File: src/rtl/bus_arbiter.sv
// rtl/bus_arbiter.sv - round-robin DMA bus arbiter with processor hold/ack handshake and burst limit
`timescale 1ns/1ps
module bus_arbiter #(
  parameter int NCH       = 4,
  parameter int MAX_BURST = 8
) (
  input  logic           clk,
  input  logic           reset_n,
  input  logic [NCH-1:0] dreq,
  input  logic           word_done,
  input  logic           chan_done,
  input  logic           hold_ack,
  output logic           hold_req,
  output logic           cpu_grant,
  output logic [NCH-1:0] dgrant,
  output logic [NCH-1:0] ddone,
  output logic           busy
);

  localparam int PW = (NCH > 1) ? $clog2(NCH) : 1;
  localparam int BW = $clog2(MAX_BURST + 1);

  typedef enum logic [1:0] {IDLE, HOLD, GRANT, RELEASE} state_t;

  state_t         state, state_n;
  logic [PW-1:0]  rr_ptr, rr_n;
  logic [PW-1:0]  gidx, gidx_n;
  logic [PW-1:0]  win_idx, cidx, gnext;
  logic [BW-1:0]  burst_cnt, cnt_n, cnt_inc;
  logic [NCH-1:0] dgrant_n, ddone_n;
  logic           win_any, leave;

  // First requesting channel at or after rr_ptr, wrapping modulo NCH.
  always_comb begin
    win_any = 1'b0;
    win_idx = '0;
    cidx    = '0;
    for (int i = 0; i < NCH; i++) begin
      cidx = PW'((int'(rr_ptr) + i) % NCH);
      if (!win_any && dreq[cidx]) begin
        win_any = 1'b1;
        win_idx = cidx;
      end
    end
  end

  // Saturating word count, so a word arriving with chan_done is still counted.
  assign cnt_inc = (word_done && burst_cnt != BW'(MAX_BURST)) ? burst_cnt + BW'(1) : burst_cnt;
  assign gnext   = (gidx == PW'(NCH - 1)) ? '0 : gidx + PW'(1);

  always_comb begin
    state_n  = state;
    rr_n     = rr_ptr;
    gidx_n   = gidx;
    cnt_n    = burst_cnt;
    dgrant_n = dgrant;
    ddone_n  = '0;
    leave    = 1'b0;
    case (state)
      IDLE: begin
        if (|dreq) state_n = HOLD;
      end
      HOLD: begin
        if (!win_any) begin
          state_n = RELEASE;
        end else if (hold_ack) begin
          state_n  = GRANT;
          gidx_n   = win_idx;
          dgrant_n = NCH'(1) << win_idx;
          cnt_n    = '0;
        end
      end
      GRANT: begin
        cnt_n = cnt_inc;
        // Lost ack outranks everything: the bus is no longer ours, so no ddone.
        if (!hold_ack) begin
          leave = 1'b1;
        end else if (chan_done) begin
          leave   = 1'b1;
          ddone_n = dgrant;
        end else if (!dreq[gidx]) begin
          leave = 1'b1;
        end else if (cnt_inc == BW'(MAX_BURST)) begin
          leave = 1'b1;
        end
        if (leave) begin
          state_n  = RELEASE;
          dgrant_n = '0;
          cnt_n    = '0;
          rr_n     = gnext;
        end
      end
      RELEASE: begin
        if (!hold_ack) state_n = IDLE;
      end
      default: state_n = IDLE;
    endcase
  end

  always_ff @(posedge clk or negedge reset_n) begin
    if (!reset_n) begin
      state     <= IDLE;
      rr_ptr    <= '0;
      gidx      <= '0;
      burst_cnt <= '0;
      dgrant    <= '0;
      ddone     <= '0;
      hold_req  <= 1'b0;
      cpu_grant <= 1'b1;
      busy      <= 1'b0;
    end else begin
      state     <= state_n;
      rr_ptr    <= rr_n;
      gidx      <= gidx_n;
      burst_cnt <= cnt_n;
      dgrant    <= dgrant_n;
      ddone     <= ddone_n;
      hold_req  <= (state_n == HOLD) || (state_n == GRANT);
      cpu_grant <= (state_n == IDLE);
      busy      <= (state_n != IDLE);
    end
  end

endmodule

File: config.mk
export PLATFORM = asap7
export DESIGN_NAME = bus_arbiter
export DESIGN_NICKNAME = d
export VERILOG_FILES = /design/src/rtl/bus_arbiter.sv
export SDC_FILE = /design/constraint.sdc
export NUM_CORES = 1
export LEC_CHECK = 0
export BUFFER_PORTS_ARGS = -buffer_cell BUFx2_ASAP7_75t_R
export CAP_MARGIN = 0
export CORE_AREA = 2 2 8.3 8.5
export CORNER = TC
export CTS_BUF_LIST = BUFx2_ASAP7_75t_R
export CTS_CLUSTER_DIAMETER = 15
export DETAILED_ROUTE_END_ITERATION = 10
export DIE_AREA = 0 0 10.3 10.5
export GPL_TIMING_DRIVEN = 0
export PLACE_DENSITY = 0.64
export REMOVE_ABC_BUFFERS = 1
export SYNTH_ARGS = -nofsm -noshare
export SYNTH_HDL_FRONTEND = slang
export SYNTH_SLANG_ARGS = --single-unit
File: constraint.sdc
# times in ps, capacitances in fF
create_clock -name clk -period 360 [get_ports clk]
set_input_delay 72 -clock clk [delete_from_list [all_inputs] [get_ports clk]]
set_output_delay 72 -clock clk [all_outputs]
set_load 1 [all_outputs]
# Word level (Yosys, flattened, before mapping)
# Cells that the tools add are included.
word_totals:
  reg_bits: 21
  output_inout_bits: 11
  wordCells: 90
op_classes:
  n_addsub: 5
  n_lt_le_gt_ge: 5
  eq_ne: 11
  shifts: 1
  muxes: 42
  n_reduce_logical: 17
op_table:
  columns: ["op", "count"]
  rows:
  - ["$mux W4", 10]
  - ["$mux W2", 10]
  - ["$pmux W4 S2", 2]
  - ["$lt A2 B3 Y1 const B", 5]
  - ["$mux W1", 14]
  - ["$bmux W1 S2", 5]
  - ["$eq A2 B2 Y1 const B", 4]
  - ["$pmux W2 S4", 1]
  - ["$ne A2 B2 Y1 const B", 3]
  - ["$reduce_and A3 Y1", 2]
  - ["$add A2 B1 Y2 const B", 2]
  - ["$add A2 B2 Y2 const B", 2]
  - ["$add A4 B1 Y4 const B", 1]
  - ["$eq A2 B1 Y1 const B", 2]
  - ["$eq A4 B4 Y1 const B", 1]
  - ["$logic_and A1 B1 Y1", 4]
  - ["$logic_not A2 Y1", 2]
  - ["$ne A4 B4 Y1 const B", 1]
  - ["$reduce_and A4 Y1", 1]
  - ["$reduce_bool A2 Y1", 2]
  - ["$reduce_or A4 Y1", 1]
  - ["$shl A1 B2 Y4 const A", 1]
  - ["$logic_not A1 Y1", 3]
  - ["$reduce_and A2 Y1", 1]
  - ["$logic_or A1 B1 Y1", 1]

# Longest topological paths before layout
# Gate-level depths: netlist of the first run.
logic_depth:
  word_depth: 16
  ltp_mapped: 7
  depth_no_buf: 5

# Least setup slack after synthesis of the first run
# No wires, ideal clock.
synth_path:
  kind: "register -> register"
  start: "register gidx[0]"
  end: "register burst_cnt[0]"
  setup_time_ps: 27.7
  t_arrival_ps: 238.0
  required_ps: 332.3
  path_slack_ps: 94.3
  stages_incl_launch_ff: 8
  n_path_buf: 2
  cell_sequence: "DFFASRHQNx1 BUFx6f NAND2x1 OA211x2 OR4x1 BUFx6f OR4x1 NAND3x1"
synth_via:
  elab_chain_len: 8
synth_rtl:
  columns: ["element", "line_no", "source"]
  rows:
  - ["from (decl)", "27", "logic [PW-1:0] gidx, gidx_n;"]
  - ["from (signal assigned)", "114", "gidx <= gidx_n;"]
  - ["$bmux W1 S2", "81", "end else if (!dreq[gidx]) begin"]
  - ["$mux W1 (not written as such)", "81", null]
  - ["$mux W1", "81", null]
  - ["$mux W1", "78", "end else if (chan_done) begin"]
  - ["$mux W1", "76", "if (!hold_ack) begin"]
  - ["$mux W1", "59", "case (state)"]
  - ["$mux W4", "86", "if (leave) begin"]
  - ["$pmux W4 S2", "59", null]
  - ["to (signal assigned)", "115", "burst_cnt <= cnt_n;"]
  - ["to (decl)", "29", "logic [BW-1:0] burst_cnt, cnt_n, cnt_inc;"]
# Every way passes these cells. The select of a mux whose other input is x is not followed.
# A chain may end at the register's enable or synchronous reset.

# Worst setup path in the final report of the first run
layout_path:
  start: "register gidx[0]"
  end: "register dgrant[1]"
layout_via:
  elab_chain_len: 8
layout_rtl:
  columns: ["element", "line_no", "source"]
  rows:
  - ["$bmux W1 S2", "81", null]
  - ["$mux W1 (not written as such)", "81", null]
  - ["$mux W1", "81", null]
  - ["$mux W1", "78", null]
  - ["$mux W1", "76", null]
  - ["$mux W1", "59", null]
  - ["$ne A2 B2 Y1 (no source line)", null, null]
  - ["$reduce_and A4 Y1 (no source line)", null, null]
  - ["to (signal assigned)", "116", "dgrant <= dgrant_n;"]
  - ["to (decl)", "15", "output logic [NCH-1:0] dgrant,"]
# Every way passes these cells. The select of a mux whose other input is x is not followed.

==> results of run 1 <==
## worst max-delay path: stages, from the launching register on
cell         delay [ps]
DFFASRHQNx1          90
NAND2x1              14
OA211x2              36
OR4x1                63
OAI21x1              43
AO32x1               33
## cell type report
| cell class | instances | area (um^2) |
|---|---|---|
| Inverter | 30 | 1.31 |
| Timing Repair Buffer | 19 | 1.39 |
| Tap cell | 46 | 1.34 |
| Multi-Input combinational cell | 70 | 7.23 |
| Fill cell | 198 | 18.1 |
| Clock buffer | 4 | 0.292 |
| Tie cell | 21 | 0.919 |
| Sequential cell | 21 | 7.96 |
## cell usage in the layout (no fill, tap or decap), drive strengths merged
cell type,netlist,routed
AND5,1,1
OR2,3,3
AO221,3,3
AOI221,1,1
AND4,2,2
OA211,4,4
AND2,3,3
INV,30,30
BUF,2,23
OA21,1,1
AOI21,4,4
XNOR2,1,1
AO32,5,5
NOR2,13,13
OR3,8,8
OAI21,1,1
AO21,7,7
AOI22,2,2
AND3,1,1
NAND2,4,4
OR4,5,5
TIEHI,1,21
DFFASRHQN,21,21
NAND3,1,1
## worst max path at each step
| stage | startpoint | endpoint | slack (ps) | cells past startpoint |
|---|---|---|---|---|
| 5_1_grt | gidx[0] | dgrant[1] | 51 | 5 |
| 3_3_place_gp | dreq[3] | dgrant[2] | 56 | 6 |
| 3_5_place_dp | dreq[3] | dgrant[2] | 55 | 6 |
| 6_report | gidx[0] | dgrant[1] | 62 | 5 |
| 4_1_cts | gidx[0] | dgrant[1] | 63 | 5 |
| 2_1_floorplan | gidx[0] | burst_cnt[0] | 84 | 5 |
## cells by family (layout without fill, tap and decap cells)
logic type | after synthesis | in the layout | share of synthesized area [%]
simple gates | 41 | 41 | 22.5
buf+inv | 32 | 53 | 9.52
compound gates | 28 | 28 | 19.5
flops | 21 | 21 | 47.3
other cells | 1 | 21 | 0.260
xor+xnor | 1 | 1 | 0.952
## sequential cells by signal, indices dropped and copies added (netlist names)
| name | cells |
|---|---|
| burst_cnt | 4 |
| busy | 1 |
| cpu_grant | 1 |
| ddone | 4 |
| dgrant | 4 |
| gidx | 2 |
| hold_req | 1 |
| rr_ptr | 2 |
| state | 2 |
## report_power, final
part           switching (uW)  internal, uW
combinational            58.5          52.0
clock                    21.0          11.4
sequential               23.5          85.2
total                     103           149
## through the flow
stage               std cells  util, %
detailed placement        207     52.2
global route              211     53.0
global placement          207     52.2
finish                    211     53.0
floorplan                 142        -
CTS                       211     53.0
## routing by layer
layer	vias to the layer above	part of all wire, %
M1	478	-
M2	662	40
M3	65	48
M4	8	7.9
M5	0	3.5
M6	0	0
M7	-	0
==> summary.md, run 1 <==
| Metric | Value |
|---|---|
| GR peak layer | M2 |
| Total gr overflow | 0 |
| F_max | 3360 MHz |
| Die ar. | 108 um^2 |
| Final hold viol count | 0 |
| Critical Path End Type | flip-flop |
| Final min period | 298 ps |
| Ratio of cells with drive above 1 in the final layout | 21.2% |
| Max_cap viols | 0 |
| Chip width | 10.3 um |
| Place WS | 54.6 ps |
| M3 wire length | 151 um |
| Startpoint Class | flip-flop |
| Post-Syn Area per Cell | 0.136 um^2 |
| Cell taking the most area after synthesis | DFFASRHQNx1 |
| Number of top-level pins | 20 |
| CTS Buf Count | 3 |
| Cts hold-fix bufs | 0 |
| Cell row count | 23 |
| Cells after synthesis | 124 |
| Area Overhead vs Synth | 21.4% |
| Setup clock skew after layout | 4.23 ps |
| Placed cell areas | 20.1 um^2 |
| Worst slew pin tran | 94.5 ps |
| CTS root buffer | BUFx2 |
| DRC | 0 |
| Pin count of the biggest net entering global routing | 22 |
| Reg-to-Reg Start | gidx[0] |
| Asr flop ratio synth | 100% |
| Sequential area share after synthesis | 47.3% |
| Setup violators final | 0 |
| Detailed-route via count | 1,213 |
| Required @ worst endpoint | 391 ps |
| Worst r2r dst | dgrant[1] |
| Outcome | completed |
| Post-Syn Area | 16.8 um^2 |
| R2R depth | 5 |
| Die height | 10.5 um |
| Crit Path Category | flip-flop to flip-flop |
| PortBufs | 19 |
| Yosys reg bits | 21 |
| WL/cell | 1.50 um |
| Routed WL | 317 um |
| VDD IR-drop max | 3.34 mV |
| Gpl congestion | 0.487 |
| PwrDens | 12,300 nW/um^2 |
| Final instance area | 20.4 um^2 |
| Nets | 175 |
| Via density | 5.75 |
| R2r setup slk | 62 ps |
| Total power | 252 uW |
| Core ar. | 38.6 um^2 |
| Min-Delay Path Class | input port to asynchronous set/reset pin |
| Remaining antenna violation count | 0 |
| Yosys warns | 1 |
| Top FF cell, synth | DFFASRHQNx1 |
| Final period util | 82.6% |
| Initial Utilization | 43.7% |
| Distinct cell type count after synthesis | 24 |
| Pre-antenna DRT Iters | 2 |
| M2 GRT Util | 7.81% |
| Worst-Skew Late Latency | 47 ps |
| CTS-repair resized insts | 0 |
| CTS tree | built |
| Vias in the first global route | 1,160 |
| Clock slew at reported path FFs | 37 ps |
| Gr usage total | 3.57% |
| RSZ-0062 raised after global routing | no |
| Min Hold Slack | 30.5 ps |
| Clock sinks | 21 |
| Synth top area share | 47.3% |
| Most numerous cell in the Yosys netlist | INVx1 |
| DPL Wire Length | 252 um |
| Slew Limit Fails | 0 |
| WL M4 | 25 um |
| Setup bufs post-CTS | 0 |
| Bufs on Longest Clock Path | 2 |
| CP max FO | 9 |
| P_leak | 0.0121 uW |
| WP data arrival | 329 ps |
| H-tree depth | 1 |
| First-pass GRT wire length | 526 um |
| M2 wire length | 128 um |
| Diodes inserted | 0 |
| Initial DRC Count | 24 |
| Final WS setup | 62.5 ps |
| Rel. slew slack | 70.5% |
| M4 Use GR | 1.20% |
| GRT M3 Usage | 7.17% |
| Sum Neg Setup Slack | 0 ps |
| Most frequent cells after synthesis | INVx1, DFFASRHQNx1, NOR2x1, OR3x1, AO21x1 |
| Area contributors post-synth | DFFASRHQNx1, INVx1, NOR2x1, OR3x1, AO21x1 |
(Power assumes the default switching activity.)
==> inputs of run 2 (changes only) <==
ABC_AREA = 1   (was unset)
CORE_AREA = 2 2 9.3 9.5   (was 2 2 8.3 8.5)
DIE_AREA = 0 0 11.3 11.5   (was 0 0 10.3 10.5)
PLACE_DENSITY = 0.63   (was 0.64)
clock period = 278 ps   (was 360 ps; I/O delays follow)
==> summary.md, run 2 <==
| Metric | Value |
|---|---|
| Worst r2r dst | dgrant[3] |
| Setup violators final | 0 |
| Switching part of the total power | 49.1% |
| PwrDens | 21,600 nW/um^2 |
| Internal | 326 uW |
| Final instance area | 29.7 um^2 |
| CP cell instances | BUFx6f > INVx5 > NAND2x2 > NAND2x1 > NOR2x1 > NOR2x1 > BUFx3 > INVx1 > AOI21x1 > OAI21x1 > OAI21x1 |
| Nets | 252 |
| R2r setup slk | 2 ps |
| Core Util, Final | 56.3% |
| Most numerous cell in the Yosys netlist | NAND2x1 |
| Post-Syn Area | 22.9 um^2 |
| Cts hold-fix bufs | 0 |
| Remaining antenna violation count | 0 |
| CP max FO | 7 |
| Diodes inserted | 0 |
| Top FF cell, synth | DFFASRHQNx1 |
| Total gr overflow | 0 |
| Final min period | 276 ps |
| DPL Wire Length | 292 um |
| Startpoint Class | flip-flop |
| Die ar. | 130 um^2 |
| Commonest non-fill, non-tap cell in the layout | NAND2x1 |
| Yosys reg bits | 21 |
| Commonest cells after routing, fill and taps aside | NAND2x1, BUFx2 |
| WP data arrival | 309 ps |
| Rel. slew slack | 71.1% |
| Final hold viol count | 0 |
| Placed cell areas | 26.3 um^2 |
| Worst-Skew Late Latency | 47 ps |
| First-pass GRT wire length | 615 um |
| Area contributors post-synth | DFFASRHQNx1, NAND2x1, OAI21x1, NOR2x1, INVx1 |
| Top flop regs | burst_cnt: 4 flops, ddone: 4 flops, dgrant: 4 flops |
| WL/cell | 1.31 um |
| Number of top-level pins | 20 |
| Cell taking the most area after synthesis | DFFASRHQNx1 |
| Gpl congestion | 0.522 |
| Initial Utilization | 43.4% |
| Initial DRC Count | 39 |
| Synth top area share | 34.8% |
| Critical Path End Type | flip-flop |
| Ratio of cells with drive above 1 in the final layout | 38.0% |
| Detailed-route via count | 1,526 |
| Pre-antenna DRT Iters | 2 |
| VDD IR-drop max | 4.12 mV |
| Clock slew at reported path FFs | 35 ps |
| Max_cap viols | 0 |
| FILL cells | 293 |
| H-tree depth | 1 |
| CTS Buf Count | 3 |
| Clock share of power | 6.4% |
| Min-Delay Path Class | input port to asynchronous set/reset pin |
| CP max-delay cell | DFFASRHQNx1 |
| Bufs on Longest Clock Path | 2 |
| Sequential area share after synthesis | 34.8% |
| Crit Path Category | flip-flop to flip-flop |
| CTS tree | built |
| R2R depth | 11 |
| Total net switching power | 315 uW |
| Post-Syn Area per Cell | 0.130 um^2 |
| Gr usage total | 3.57% |
| Yosys warns | 1 |
| Asr flop ratio synth | 100% |
| Setup clock skew after layout | 3.69 ps |
| Critical path startpoint | rr_ptr[0] |
| Worst slew pin tran | 92.5 ps |
| Die height | 11.5 um |
| Vias in the first global route | 1,400 |
| Chip width | 11.3 um |
| Cells after synthesis | 176 |
| F_max | 3620 MHz |
| Most frequent cells after synthesis | NAND2x1, INVx1, DFFASRHQNx1, NOR2x1, OAI21x1 |
| P_leak | 0.0215 uW |
| Reg-to-Reg Start | rr_ptr[0] |
| Outcome | completed |
| CTS root buffer | BUFx2 |
| DRC | 0 |
| Distinct cell type count after synthesis | 29 |
| Required @ worst endpoint | 311 ps |
| Core ar. | 52.8 um^2 |
| Via density | 5.16 |
| RSZ-0062 raised after global routing | yes |
| CP peak stage delay | 66 ps |
| Flop pwr share | 19.9% |
| Pin count of the biggest net entering global routing | 22 |
| Final period util | 99.3% |
| Combinational share of power | 73.7% |
| Clock sinks | 21 |
| Slew Limit Fails | 0 |
| PortBufs | 19 |
| Cell row count | 27 |
| Area Overhead vs Synth | 29.7% |
| Routed WL | 389 um |
==> run 2: changes by cell type after synthesis, moves of 6 or more <==
cell	delta
INVx1	-7
NAND2x2	+6
OR3x1	-6
INVx2	+8
NAND2x1	+37
OAI21x1	+12
==> run 2: repair_timing <==
item	in CTS	in global routing
endpoints found under the setup margin	7	8
pin swaps	7	19
setup buffers	12	13
gates resized for setup	2	9
==> run 2: power by group through the flow <==
stage	clock network [uW]	logic [uW]	registers, uW
floorplan	0	310	144
global placement	0	350	147
detailed placement	0	351	147
CTS	42.4	411	128
global route	44.8	496	129
finish	41.3	472	127
==> run 2: per-layer routing <==
layer / GRT usage [%] / vias to the layer above / wire length (um)
M1: - / 649 / -
M3: 6.80 / 45 / 192
M7: 0 / - / 0
M6: 0 / 0 / 0
M5: 0.937 / 0 / 8
M2: 8.31 / 822 / 165
M4: 1.38 / 10 / 23
==> run 2: cells by family after synthesis <==
group	after synthesis	synth area share, %
compound gates	32	16.5
xor+xnor	5	3.63
buf+inv	38	10.1
flops	21	34.8
other cells	1	0.191
simple gates	79	34.8
==> run 2: worst max-delay path by stage <==
stage	end	cells past startpoint
global placement	dgrant[2]	10
global route	dgrant[3]	11
detailed placement	dgrant[2]	10
floorplan	dgrant[0]	10
CTS	dgrant[0]	11
finish	dgrant[3]	11
==> run 2: area by class of cell <==
type	count	area (um^2)	share of cell area [%]
Tap cell	54	1.57	5.30
Multi-Input combinational cell	116	13.0	43.7
Tie cell	21	0.919	3.09
Clock buffer	4	0.292	0.981
Inverter	36	1.94	6.53
Sequential cell	21	7.96	26.8
Timing Repair Buffer	44	4.04	13.6
==> run 2: through the flow <==
stage	worst slack, ps	hold WS (ps)	TNS, ps	cells	total power [uW]
final	1.92	13.4	0	296	641
after global routing	-7.97	13.5	-28.9	296	670
after CTS	0.772	14.0	0	283	581
after detailed placement	-84.0	55.5	-424	267	498
after global placement	-84.9	54.9	-420	267	498
after floorplan	-60.6	28.9	-304	194	454
==> run 2: worst max-delay path: cells and delay by family, from the launching register on <==
kind	cells	cell delay, ps
AO/OA/AOI/OAI	3	45
buffers and inverters	4	76
flip-flops	1	66
AND/OR/NAND/NOR	4	71
==> inputs of run 3 (changes only) <==
clock period = 280 ps   (was 278 ps; I/O delays follow)
==> summary.md, run 3 (synthesis results as in run 2) <==
| Metric | Value |
|---|---|
| Startpoint Class | flip-flop |
| Chip width | 11.3 um |
| PortBufs | 19 |
| WP data arrival | 311 ps |
| Initial Utilization | 43.4% |
| Final period util | 99.4% |
| CP Buf/Inv Count | 4 |
| Crit Path Category | flip-flop to flip-flop |
| Outcome | completed |
| PwrDens | 21,200 nW/um^2 |
| Gpl congestion | 0.522 |
| Commonest cells after routing, fill and taps aside | NAND2x1, BUFx2, INVx1, DFFASRHQNx1, TIEHIx1 |
| Area Overhead vs Synth | 27.5% |
| Required @ worst endpoint | 313 ps |
| P_leak | 0.0208 uW |
| Place WS | -82.0 ps |
| Max_cap viols | 0 |
| Worst slew pin tran | 92.4 ps |
| Via density | 5.23 |
| Sum Neg Setup Slack | 0 ps |
| CP max FO | 8 |
| DPL Wire Length | 292 um |
| Final hold viol count | 0 |
| H-tree depth | 1 |
| M3 wire length | 182 um |
| Setup violators final | 0 |
| Worst-Skew Late Latency | 47 ps |
| Bufs on Longest Clock Path | 2 |
| CP max-delay cell | DFFASRHQNx1 |
| Crit path max-delay family | buffers and inverters |
| DRC | 0 |
| Gr usage total | 3.53% |
| Min-Delay Path Class | input port to asynchronous set/reset pin |
| CP cell instances | BUFx6f > INVx6 > NAND2x2 > NAND2x1 > NOR2x1 > NOR2x1 > BUFx3 > INVx1 > AOI21x1 > OAI21x1 > OAI21x1 |
| Critical Path End Type | flip-flop |
| CTS tree | built |
| Clock sinks | 21 |
| Die height | 11.5 um |
| Die ar. | 130 um^2 |
| Total gr overflow | 0 |
| Core ar. | 52.8 um^2 |
| Pin count of the biggest net entering global routing | 22 |
| RSZ-0062 raised after global routing | yes |
| VDD IR-drop max | 4.07 mV |
| Cell row count | 27 |
| CTS root buffer | BUFx2 |
| Initial DRC Count | 40 |
| Clock slew at reported path FFs | 35 ps |
| Vias in the first global route | 1,372 |
| Rel. slew slack | 71.1% |
| WL/cell | 1.30 um |
| Diodes inserted | 0 |
| Remaining antenna violation count | 0 |
| Min Hold Slack | 13.8 ps |
| Detailed-route via count | 1,526 |
| Slew Limit Fails | 0 |
| CTS Buf Count | 3 |
| Final WS setup | 1.70 ps |
| F_max | 3590 MHz |
| Number of top-level pins | 20 |
| Top flop regs | burst_cnt: 4 flops, ddone: 4 flops, dgrant: 4 flops |
| Routed WL | 379 um |
| Cts hold-fix bufs | 0 |
| Final instance area | 29.2 um^2 |
| WL M4 | 24 um |
| CP peak stage delay | 66 ps |
| M2 wire length | 163 um |
| Placed cell areas | 26.3 um^2 |
| Pre-antenna DRT Iters | 2 |
| Setup clock skew after layout | 3.67 ps |
| Final min period | 278 ps |
| First-pass GRT wire length | 606 um |
| Commonest non-fill, non-tap cell in the layout | NAND2x1 |
| Nets | 248 |
| Ratio of cells with drive above 1 in the final layout | 36.1% |
==> run 3: repair_timing <==
action | in CTS | in global routing
gates cloned | 0 | 0
gates resized for setup | 2 | 8
setup endpoints to repair | 6 | 7
pin swaps | 5 | 24
setup buffers | 10 | 11
==> run 3: final timing paths <==
check | slack (ps) | to | depth (start not counted) | from
max in group asynchronous | 216 | cpu_grant | 1 | reset_n
min reg2reg | 53 | burst_cnt[3] | 1 | burst_cnt[3]
max reg2reg | 2 | dgrant[2] | 11 | rr_ptr[0]
min | 14 | burst_cnt[1] | 1 | reset_n
min in group clk | 26 | ddone[0] | 2 | hold_ack
max | 2 | dgrant[2] | 11 | rr_ptr[0]
==> run 3: area by class of cell <==
cell class	count	area (um^2)
clock buffers	4	0.292
multi-input cells	116	12.9
fillers	307	23.5
inverters	36	1.95
well taps	54	1.57
tie cells	21	0.919
repair buffers	40	3.63
flip-flops and latches	21	7.96
==> run 3: power breakdown <==
| group | total (uW) | leakage [uW] | switching [uW] | internal, uW |
|---|---|---|---|---|
| Combinational | 451 | 0.0172 | 262 | 189 |
| Clock | 41.0 | 0.000273 | 26.4 | 14.6 |
| Sequential | 126 | 0.00337 | 19.0 | 107 |
==> run 3: routing by layer <==
layer,track usage [%],up-vias,part of all wire [%]
M2,8.23,828,43
M1,-,642,-
M4,1.38,10,6.3
M6,0,0,0
M7,0,-,0
M3,6.68,46,48
M5,0.937,0,2.1
==> run 3: worst register-to-register path: cells and delay by family, from the launching register on <==
family          cells  stage delay, ps
compound gates      3              47
buf+inv             4              79
flops               1              66
simple gates        4              73
==> run 3: stage by stage <==
step / total power, uW / std cells / utilization [%]
floorplan: 451 / 194 / -
global placement: 494 / 267 / 49.9
detailed placement: 495 / 267 / 49.9
finish: 618 / 292 / 55.4
global route: 646 / 292 / 55.4
CTS: 569 / 281 / 52.6
